===== src/rtl/gaussian_conv3x3.sv =====
// Streaming 3x3 Gaussian blur stage, kernel [1 2 1; 2 4 2; 1 2 1] / 16.
// Three lock-step registers under one stall enable, plus a per-frame output count.
module gaussian_conv3x3 #(
  parameter int ROUND = 1,
  parameter int CNT_W = 19
) (
  input  logic             i_clk,
  input  logic             i_rst,
  input  logic [71:0]      i_win_data,
  input  logic             i_win_valid,
  input  logic             i_win_last,
  output logic             o_win_ready,
  output logic [7:0]       o_pix_data,
  output logic             o_pix_valid,
  output logic             o_pix_last,
  input  logic             i_pix_ready,
  output logic [CNT_W-1:0] o_pix_count,
  output logic             o_frame_done
);

  // Middle row is stored halved (p3 + 2*p4 + p5) so all row sums fit 10 bits.
  typedef struct packed {
    logic       v;
    logic       l;
    logic [9:0] r0;
    logic [9:0] r1h;
    logic [9:0] r2;
  } s1_t;

  typedef struct packed {
    logic        v;
    logic        l;
    logic [11:0] sum;
  } s2_t;

  localparam logic [11:0] RND = (ROUND != 0) ? 12'd8 : 12'd0;

  function automatic logic [9:0] tap3(
    input logic [7:0] a,
    input logic [7:0] b,
    input logic [7:0] c
  );
    return {2'b00, a} + {1'b0, b, 1'b0} + {2'b00, c};
  endfunction

  logic       en;
  logic       hs;
  logic [7:0] px [9];
  s1_t        s1;
  s2_t        s2;

  for (genvar k = 0; k < 9; k++) begin : g_px
    assign px[k] = i_win_data[8*k +: 8];
  end

  assign en          = ~o_pix_valid | i_pix_ready;
  assign o_win_ready = en;
  assign hs          = o_pix_valid & i_pix_ready;

  always_ff @(posedge i_clk) begin
    if (i_rst) begin
      s1          <= '0;
      s2          <= '0;
      o_pix_valid <= 1'b0;
      o_pix_last  <= 1'b0;
      o_pix_data  <= '0;
    end else if (en) begin
      s1.v        <= i_win_valid;
      s1.l        <= i_win_valid & i_win_last;
      s1.r0       <= tap3(px[0], px[1], px[2]);
      s1.r1h      <= tap3(px[3], px[4], px[5]);
      s1.r2       <= tap3(px[6], px[7], px[8]);
      s2.v        <= s1.v;
      s2.l        <= s1.l;
      s2.sum      <= {2'b00, s1.r0} + {1'b0, s1.r1h, 1'b0}
                   + {2'b00, s1.r2};
      o_pix_valid <= s2.v;
      o_pix_last  <= s2.l;
      o_pix_data  <= 8'((s2.sum + RND) >> 4);
    end
  end

  always_ff @(posedge i_clk) begin
    if (i_rst) begin
      o_pix_count  <= '0;
      o_frame_done <= 1'b0;
    end else begin
      o_frame_done <= hs & o_pix_last;
      if (hs) begin
        if (o_pix_last) begin
          o_pix_count <= '0;
        end else begin
          o_pix_count <= o_pix_count + 1'b1;
        end
      end
    end
  end

endmodule


===== config.mk =====
export PLATFORM = asap7
export DESIGN_NAME = gaussian_conv3x3
export DESIGN_NICKNAME = d
export VERILOG_FILES = /design/src/rtl/gaussian_conv3x3.sv
export SDC_FILE = /design/constraint.sdc
export NUM_CORES = 1
export LEC_CHECK = 0
export ABC_AREA = 1
export BUFFER_PORTS_ARGS = -buffer_cell BUFx4_ASAP7_75t_R
export CORE_MARGIN = 1
export CORE_UTILIZATION = 40
export CORNER = BC
export CTS_BUF_LIST = BUFx16f_ASAP7_75t_R
export CTS_CLUSTER_DIAMETER = 10
export DETAILED_ROUTE_END_ITERATION = 16
export PLACE_DENSITY = 0.59
export REMOVE_ABC_BUFFERS = 1
export SLEW_MARGIN = 20
export SYNTH_ARGS = -nofsm -noshare
export SYNTH_HDL_FRONTEND = slang
export SYNTH_SLANG_ARGS = --single-unit

===== constraint.sdc =====
# times in ps, capacitances in fF
create_clock -name i_clk -period 480 [get_ports i_clk]
set_input_delay 72 -clock i_clk [delete_from_list [all_inputs] [get_ports i_clk]]
set_output_delay 72 -clock i_clk [all_outputs]
set_load 2 [all_outputs]

; ---- Word level (Yosys, flattened, before mapping)
; Index checks and enable logic that the tools add are counted.
[classes]
add_sub_neg = 10
muxes = 1
bitwise = 5
[ops]
columns = operator, n
row1 = 10-bit by 8-bit adder with 10-bit output, 3
row2 = 8-bit by 9-bit adder with 10-bit output, 3
row3 = "19-bit by 1-bit adder with 19-bit output, second input constant", 1
row4 = 19-bit two-way mux, 1
row5 = 10-bit by 11-bit adder with 12-bit output, 1
row6 = 12-bit by 10-bit adder with 12-bit output, 1
row7 = "12-bit by 4-bit adder with 12-bit output, second input constant", 1
row8 = 1-bit bitwise AND, 3
row9 = 1-bit NOT, 1
row10 = 1-bit OR, 1
[word_totals]
reg_bits = 76
output_inout_bits = 31

; ---- Depth between registers and ports, before layout
; Gate-level depths: netlist of the first run.
[logic_depth]
ltp_word = 2
mapped_depth = 11

; ---- Worst setup path after synthesis of the first run
; No wires, ideal clock.
[synth_timing]
path_type = input to register
startpoint = input port i_win_data[33]
endpoint = register s1[17] (netlist name)
setup_time_ps = 14.9
t_arrival_ps = 256.6
setup_slack_ps = 208.6
path_stages = 9
n_path_buf = 0
cell_sequence = INVx1 -> FAx1 -> INVx1 -> FAx1 -> MAJx2 -> AOI21x1 -> OAI21x1 -> XOR2x2 -> AOI21x1
[synth_via]
elab_chain_len = 2
[synth_lines]
columns = item, line
row1 = from (decl), 9  ; input logic [71:0] i_win_data,
row2 = 8-bit by 9-bit adder with 10-bit output, 43  ; return {2'b00, a} + {1'b0, b, 1'b0} + {2'b00, c};
row3 = 10-bit by 8-bit adder with 10-bit output, 43
row4 = to (decl), 49  ; s1_t s1;
; No other way between the ends.
; A chain may end at the register's enable or synchronous reset.

; ---- Final worst setup path of the first run
[layout_timing]
startpoint = register o_pix_valid
endpoint = output port o_win_ready
[layout_via]
elab_chain_len = 2
[layout_lines]
columns = item, line
row1 = from (decl), 14  ; output logic o_pix_valid,
row2 = from (signal assigned), 77  ; o_pix_valid <= s2.v;
row3 = 1-bit NOT, 56  ; assign en = ~o_pix_valid | i_pix_ready;
row4 = 1-bit OR, 56
row5 = to (decl), 12  ; output logic o_win_ready,
; No other way between the ends.

==> results by group, run 1 <==
Timing
  • FMAX: 3605 MHz
  • Unrepaired setup endpoints after global routing: false
  • Setup violators final: 0
  • Final worst-path setup slack: 202.6 ps
  • Hold Slack: 35.83 ps
  • Worst-Margin Slew: 140.2 ps
  • Setup_tns: 0 ps
  • Final Hold Fails: 0
  • Clock skew: 4.876 ps
  • Max_slew headroom: 0.5620
  • Crit share post-route: 0.5779
  • Period minus WS final: 277.4 ps
  • Max Slew Vio Count: 0

GRT
  • Vias in the first global route: 5,608
  • Tot GR Track Use: 0.06570
  • Largest net degree at the start of global routing: 62
  • GRT overflow: 0
  • First-pass GRT wire length: 2.341 mm

Worst setup path
  • CP Class: reg -> out
  • Arrival time worst endpoint: 205 ps
  • CP max stage cell: INVx1
  • Worst Path Max Fanout: 19
  • CP Cell Sequence: NOR2x1 > INVx1 > BUFx4
  • Max incr delay on CP: 55 ps
  • Req. time, crit path: 408 ps
  • Setup crit end kind: primary output
  • CP startpoint kind: flip-flop
  • Worst flop-to-flop path startpoint: s1[25]$_SDFFE_PP0P_
  • Crit path from: o_pix_valid$_SDFFE_PP0P_

Floorplan
  • Die ar.: 266.2 um2
  • Number of core rows: 52
  • Chip Height: 16.32 um
  • Top Ports: 108
  • Die Width: 16.32 um
  • Initial Utilization: 0.4095
  • Core area: 200.2 um2

Route
  • DRC: 0
  • Vias/cell: 5.904
  • M3 wire length: 649 um
  • Avg WL per Cell: 1.477 um
  • Drt pass-1 iters: 4
  • Via count: 5,314
  • M4 WL: 92 um
  • Final WL: 1.329 mm
  • ANT nets after route: 0
  • Wl on M2: 528 um
  • DRT iter0 DRCs: 91

Clock network
  • Worst skew pair latency: 39 ps
  • CTS tree: built
  • CTS buffer count: 9
  • CTS H-tree lvls: 3
  • Post-CTS sizing: 0
  • Setup bufs post-CTS: 0
  • Clk sinks: 73
  • Post-CTS Hold Fix Bufs: 0
  • Clock root buffer: BUFx16f
  • Clock transition at the registers of the reported paths: 9 ps
  • Clock Path Buffers: 2

Synth
  • Top FF cell, synth: DFFHQNx1
  • Post-synth top area share: 0.2597
  • Seq/Total Area, Yosys: 0.2597
  • Area leader, netlist: DFFHQNx1
  • Cell variety after synth: 34
  • Leading cell type by number of instances after synthesis: INVx1
  • Post-Syn Instances: 688
  • Synth warnings: 1
  • Synth area leaders: DFFHQNx1, AOI21x1, FAx1, INVx1, OA21x2
  • Top post-synthesis cells by count: INVx1, DFFHQNx1, AOI21x1
  • Ys async rst share: 0
  • Area of the mapped netlist: 81.97 um2
  • Mapped Avg Cell Area: 0.1191 um2
  • Flip-flop and latch count after synthesis: 73

Status
  • Status: finished, final reports clean

Place
  • Placed Area: 94.86 um2
  • Port Buffer Count: 107
  • Pre-CTS WS: 176.1 ps
  • Placed insts: 884
  • RePlAce Congestion: 0.5361
  • DP HPWL: 1.142 mm

Final layout
  • Layout fillers: 1,099
  • Share of post-route cells with drive strength above 1: 0.3693
  • Finished Cell Area: 98.46 um2
  • Synth-to-Final Area Change: 20.12%
  • Fin nets: 901
  • Ant. Diodes: 0
  • Layout Cells excl Fill: 900
  • Fin util: 0.4919

Power and ir drop
  • VDD IR max: 3591 uV
  • Pleak: 64.80 nW
  • P per Cell Area: 11,760 nW/um2
  • Total power: 1.157 mW

Min path
  • Worst hold start: s2[12]$_SDFFE_PP0P_
  • Min-Delay Path Class: reg -> reg

Run
  • Max-Cap Viols: 0
[metal layers]
layer  vias to the layer above  part of all wire  global-route usage
M7                           -                 0                   0
M6                           0                 0                   0
M5                           0             0.044             0.02231
M4                          56             0.069             0.02505
M3                         162              0.49              0.1346
M2                        2812              0.40              0.1377
M1                        2284                 -                   -
[power breakdown]
part / internal, mW / total, mW / switching (mW)
Sequential: 0.294 / 0.314 / 0.0196
Combinational: 0.277 / 0.546 / 0.269
Clock: 0.193 / 0.298 / 0.105
[layout by cell type (no fill, tap or decap), drive strengths merged]
master / count
OAI21: 18
OR2: 11
AOI21: 64
NOR2: 53
NAND3: 10
OA211: 3
AND4: 1
INV: 148
XOR2: 32
AND3: 19
DFFHQN: 73
XNOR2: 19
NAND2: 52
BUF: 119
MAJ: 3
NOR3: 2
AND2: 29
AO32: 1
OR4: 1
AOI211: 3
FA: 33
AND5: 1
AO21: 48
OA21: 53
[registers in the layout (all words and copies together) (netlist names)]
name          count
o_pix_data        8
o_pix_last        1
o_pix_count      19
o_pix_valid       1
s2               11
s1               32
o_frame_done      1
[final timing paths]
path	endpoint	slack (ps)	cells past startpoint
min reg2reg	o_pix_last$_SDFFE_PP0P_	36	1
max	o_win_ready	203	3
min	o_pix_last$_SDFFE_PP0P_	36	1
max reg2reg	s2[6]$_SDFFE_PP0P_	233	8
[critical path, delay by kind of cell, from the launching register on]
kind	cells	cell delay, ps
buffers and inverters	2	94
flip-flops	1	49
AND/OR/NAND/NOR	1	18
[final cells by class]
type | instances | area [um2] | share of cell area
Clock buffer | 10 | 3.208 | 0.03258
Clock inverter | 6 | 0.3937 | 0.003998
Inverter | 142 | 6.371 | 0.06471
Multi-Input combinational cell | 456 | 53.01 | 0.5384
Sequential cell | 73 | 21.29 | 0.2162
Tap cell | 104 | 3.033 | 0.03080
Timing Repair Buffer | 109 | 11.15 | 0.1133
[kinds of logic (layout without fill, tap and decap cells)]
| kind of cell | count (synthesis) | after routing | share of synthesized area |
|---|---|---|---|
| compound gates | 190 | 190 | 0.2460 |
| fa+ha+maj | 36 | 36 | 0.08698 |
| xor+xnor | 51 | 51 | 0.09979 |
| buf+inv | 159 | 267 | 0.09356 |
| simple gates | 179 | 179 | 0.2140 |
| flops | 73 | 73 | 0.2597 |
(Power assumes the default switching activity.)
==> run 2: changes to the inputs <==
==> constraint.sdc (replaced) <==
# times in ps, capacitances in fF
create_clock -name i_clk -period 270 [get_ports i_clk]
set_input_delay 40.5 -clock i_clk [delete_from_list [all_inputs] [get_ports i_clk]]
set_output_delay 40.5 -clock i_clk [all_outputs]
set_load 2 [all_outputs]
==> results by group, run 2 (synthesized netlist as in run 1, its figures left out) <==
Power and ir drop
  • Pleak: 65.32 nW
  • P per Cell Area: 20,840 nW/um2
  • VDD IR max: 5865 uV
  • Total power: 2.064 mW

Route
  • Via count: 5,308
  • M4 WL: 87 um
  • Drt pass-1 iters: 3
  • ANT nets after route: 0
  • Wl on M2: 535 um
  • DRT iter0 DRCs: 96
  • Vias/cell: 5.865
  • M3 wire length: 657 um
  • DRC: 0
  • Top Layer Used: M5
  • Final WL: 1.334 mm
  • Avg WL per Cell: 1.474 um

Floorplan
  • Number of core rows: 52
  • Die Width: 16.32 um
  • Chip Height: 16.32 um
  • Core area: 200.2 um2
  • Initial Utilization: 0.4095
  • Die ar.: 266.2 um2
  • Top Ports: 108

GRT
  • First-pass GRT wire length: 2.366 mm
  • Tot GR Track Use: 0.06647
  • GRT overflow: 0
  • Vias in the first global route: 5,517
  • Largest net degree at the start of global routing: 62

Timing
  • FMAX: 4066 MHz
  • Period minus WS final: 246.0 ps
  • Unrepaired setup endpoints after global routing: false
  • Max Slew Vio Count: 0
  • Hold Slack: 30.41 ps
  • Setup violators final: 0
  • Worst-Margin Slew: 140.3 ps
  • Clock skew: 3.166 ps
  • Max_slew headroom: 0.5615
  • Final Hold Fails: 0
  • Crit share post-route: 0.9110

Clock network
  • Clock transition at the registers of the reported paths: 8 ps
  • Post-CTS Hold Fix Bufs: 0
  • Post-CTS sizing: 0
  • Clock root buffer: BUFx16f
  • Clock Path Buffers: 2
  • Setup bufs post-CTS: 0
  • CTS buffer count: 9
  • Worst skew pair latency: 38 ps
  • CTS tree: built
  • Clk sinks: 73
  • CTS H-tree lvls: 3

Place
  • RePlAce Congestion: 0.5366
  • Placed insts: 890
  • Placed Area: 95.44 um2
  • DP HPWL: 1.165 mm
  • Port Buffer Count: 107

Min path
  • Min-Delay Path Class: in -> reg
  • WHS Path Cells: 3
  • Hold endpoint: s1[0]$_SDFFE_PP0P_
  • Worst hold start: i_win_data[48]

Final layout
  • Layout Cells excl Fill: 905
  • Ant. Diodes: 0
  • Area of the multi-input gates: 53.01 um2
  • Regs by FF count: s1: 32 flops, o_pix_count: 19 flops, s2: 11 flops
  • Register area: 21.29 um2
  • Share of post-route cells with drive strength above 1: 0.3745
  • Synth-to-Final Area Change: 20.78%
  • Most flops, register: s1
  • Leading cell type in the layout, fill and taps excluded: INVx1
  • Commonest non-fill, non-tap cells in the layout: INVx1, BUFx4, DFFHQNx1, AOI21x1, OA21x2
  • Fin util: 0.4946
  • Finished Cell Area: 99.00 um2
  • Layout fillers: 1,075
  • Fin nets: 907
  • Max reg flops: 32

Worst setup path
  • Worst R2R Setup Slack: 24 ps
  • CP Class: reg -> reg
  • Req. time, crit path: 297 ps
  • Arrival time worst endpoint: 273 ps
  • Setup crit end kind: flip-flop
  • CP startpoint kind: flip-flop
  • RR Endpoint: s2[6]$_SDFFE_PP0P_
  • Worst Path Max Fanout: 3
  • Worst flop-to-flop path startpoint: s1[14]$_SDFFE_PP0P_
  • FF-to-FF path depth: 8

Status
  • Status: finished, final reports clean

Run
  • Max-Cap Viols: 0
run 2: layout make-up:
type,instances,area share
Timing Repair Buffer,115,0.1186
Inverter,142,0.06436
Clock buffer,10,0.03240
Clock inverter,5,0.003535
Tap cell,104,0.03063
Sequential cell,73,0.2150
Multi-Input combinational cell,456,0.5355
run 2: per-layer routing:
layer  vias up  track usage
M1        2295            -
M2        2786       0.1407
M3         172       0.1359
M4          55      0.02579
M5           0      0.02108
M6           0            0
M7           -            0
run 2: report_power, final:
| group | total, mW | switching [mW] | internal, mW |
|---|---|---|---|
| sequential | 0.558 | 0.0350 | 0.523 |
| clock | 0.528 | 0.185 | 0.343 |
| combinational | 0.977 | 0.479 | 0.498 |
run 2: per-stage QoR:
step	setup TNS (ps)	setup WS [ps]
after floorplan	-5475	-166.2
after global placement	0	9.171
after detailed placement	0	3.347
after CTS	0	21.94
after global routing	0	15.41
final	0	24.04
run 2: how the worst max path moves through the flow:
stage / startpoint / to / cells past startpoint
after CTS: s1[14]$_SDFFE_PP0P_ / s2[6]$_SDFFE_PP0P_ / 8
after global routing: s1[14]$_SDFFE_PP0P_ / s2[6]$_SDFFE_PP0P_ / 8
after detailed placement: i_win_data[32] / s1[17]$_SDFFE_PP0P_ / 10
final: s1[14]$_SDFFE_PP0P_ / s2[6]$_SDFFE_PP0P_ / 8
after floorplan: o_pix_valid$_SDFFE_PP0P_ / s1[19]$_SDFFE_PP0P_ / 4
after global placement: i_win_data[32] / s1[17]$_SDFFE_PP0P_ / 10
run 2: worst max-delay path: stages (launching register included):
cell and delay [ps]:
DFFHQNx1 33, INVx1 15, FAx1 64, XNOR2x2 35, NOR2x1 17, NAND3x1 20
NAND2x1 13, XNOR2x2 23, OA21x2 15
==> run 3: changes to the inputs <==
--- a/config.mk
+++ b/config.mk
@@ -14,8 +14,6 @@
 export CTS_CLUSTER_DIAMETER = 10
 export DETAILED_ROUTE_END_ITERATION = 16
 export PLACE_DENSITY = 0.59
-export REMOVE_ABC_BUFFERS = 1
-export SLEW_MARGIN = 20
 export SYNTH_ARGS = -nofsm -noshare
 export SYNTH_HDL_FRONTEND = slang
 export SYNTH_SLANG_ARGS = --single-unit
==> results by group, run 3 (synthesized netlist as in run 1, its figures left out) <==
Run
  • Max-Cap Viols: 0

Power and ir drop
  • VDD IR max: 6625 uV
  • P per Cell Area: 20,910 nW/um2
  • Pleak: 64.89 nW

Final layout
  • Most flops, register: s1
  • Leading cell type in the layout, fill and taps excluded: INVx1
  • Max reg flops: 32
  • Layout Cells excl Fill: 903
  • Ant. Diodes: 0
  • Synth-to-Final Area Change: 20.33%
  • Finished Cell Area: 98.63 um2
  • Share of post-route cells with drive strength above 1: 0.3730
  • Commonest non-fill, non-tap cells in the layout: INVx1, BUFx4, DFFHQNx1, AOI21x1, OA21x2
  • Regs by FF count: s1: 32 flops, o_pix_count: 19 flops, s2: 11 flops
  • Fin nets: 904

Worst setup path
  • WP buf/inv: 1
  • CP startpoint kind: flip-flop
  • CP Cell Sequence: INVx1 > FAx1 > XNOR2x2 > NOR2x1 > NAND3x1 > NAND2x1 > XNOR2x2 > OA21x2
  • CP delay by family, top: adder cells
  • Worst Path Max Fanout: 3
  • FF-to-FF path depth: 8
  • Arrival time worst endpoint: 271 ps
  • Most used cell, CP: XNOR2x2
  • Worst flop-to-flop path startpoint: s1[14]$_SDFFE_PP0P_
  • CP Class: reg -> reg
  • Req. time, crit path: 297 ps
  • RR Endpoint: s2[6]$_SDFFE_PP0P_
  • Worst R2R Setup Slack: 26 ps
  • CP max stage cell: FAx1
  • Max incr delay on CP: 63 ps
  • Setup crit end kind: flip-flop

Route
  • DRT iter0 DRCs: 96
  • Drt pass-1 iters: 4
  • DRC: 0
  • Final WL: 1.369 mm
  • Via count: 5,344
  • ANT nets after route: 0
  • Avg WL per Cell: 1.516 um
  • Vias/cell: 5.918

Place
  • Port Buffer Count: 107
  • Placed insts: 887
  • Placed Area: 95.06 um2
  • DP HPWL: 1.157 mm
  • RePlAce Congestion: 0.5303
  • Pre-CTS WS: 0.4960 ps

Clock network
  • Setup bufs post-CTS: 0
  • Post-CTS Hold Fix Bufs: 0
  • Clock root buffer: BUFx16f
  • Clock transition at the registers of the reported paths: 9 ps
  • CTS tree: built
  • CTS buffer count: 9
  • CTS H-tree lvls: 3
  • Worst skew pair latency: 38 ps
  • Clock Path Buffers: 2
  • Clk sinks: 73
  • Post-CTS sizing: 0

GRT
  • GRT overflow: 0
  • Vias in the first global route: 5,489
  • First-pass GRT wire length: 2.374 mm
  • Largest net degree at the start of global routing: 62
  • Tot GR Track Use: 0.06705

Timing
  • Unrepaired setup endpoints after global routing: false
  • Setup violators final: 0
  • Crit share post-route: 0.9022
  • Final worst-path setup slack: 26.40 ps
  • Max_slew headroom: 0.5906
  • FMAX: 4105 MHz
  • Period minus WS final: 243.6 ps
  • Clock skew: 3.347 ps
  • Final Hold Fails: 0
  • Setup_tns: 0 ps
  • Worst-Margin Slew: 131.0 ps
  • Max Slew Vio Count: 0

Status
  • Status: finished, final reports clean

Floorplan
  • Number of core rows: 52
  • Initial Utilization: 0.4095
  • Core area: 200.2 um2
  • Die Width: 16.32 um
  • Die ar.: 266.2 um2
  • Chip Height: 16.32 um
  • Top Ports: 108

Synth
  • Synthesized Nets: 798

Min path
  • Min-Delay Path Class: in -> reg
  • Hold endpoint: s1[20]$_SDFFE_PP0P_
  • Worst hold start: i_win_data[0]
  • WHS Path Cells: 3
-- run 3: layout make-up --
class	instances	area [um2]
clock inverter	6	0.3645
tap	104	3.033
sequential	73	21.29
timing repair buffer	112	11.36
fill	1064	101.5
clock buffer	10	3.208
inverter	142	6.371
multi-input combinational	456	53.01
-- run 3: worst min-delay path, cell delays in order --
cell and delay (ps):
BUFx4 15, XNOR2x2 16, AOI21x1 6
-- run 3: power by group --
part           switching, mW  internal [mW]  leakage (nW)
Combinational          0.484          0.492          49.6
Clock                  0.186          0.342          3.47
Sequential            0.0347          0.523          11.8
Total                  0.704           1.36          64.9
-- run 3: per-layer routing --
metal | wire length [um] | up-vias | track usage
M7 | 0 | - | 0
M6 | 0 | 0 | 0
M5 | 71 | 0 | 0.02631
M4 | 86 | 63 | 0.02342
M3 | 663 | 165 | 0.1352
M2 | 548 | 2825 | 0.1423
M1 | - | 2291 | -
-- run 3: how the worst max path moves through the flow --
stage                     cells past startpoint                  end  slack, ps                 from
after floorplan                               9  s1[17]$_SDFFE_PP0P_         30       i_win_data[33]
after global placement                       10  s1[17]$_SDFFE_PP0P_          4       i_win_data[33]
after detailed placement                     10  s1[17]$_SDFFE_PP0P_        0.5       i_win_data[33]
after CTS                                     8   s2[6]$_SDFFE_PP0P_         23  s1[14]$_SDFFE_PP0P_
after global routing                          9   s2[9]$_SDFFE_PP0P_         14   s1[8]$_SDFFE_PP0P_
final                                         8   s2[6]$_SDFFE_PP0P_         26  s1[14]$_SDFFE_PP0P_
-- run 3: per-stage QoR --
| stage | hold slack (ps) | utilization | power [mW] |
|---|---|---|---|
| floorplan | 34.31 | - | 1.423 |
| global placement | 34.99 | 0.4749 | 1.544 |
| detailed placement | 35.43 | 0.4749 | 1.553 |
| CTS | 27.14 | 0.4928 | 2.078 |
| global route | 30.52 | 0.4928 | 2.134 |
| finish | 30.93 | 0.4928 | 2.062 |
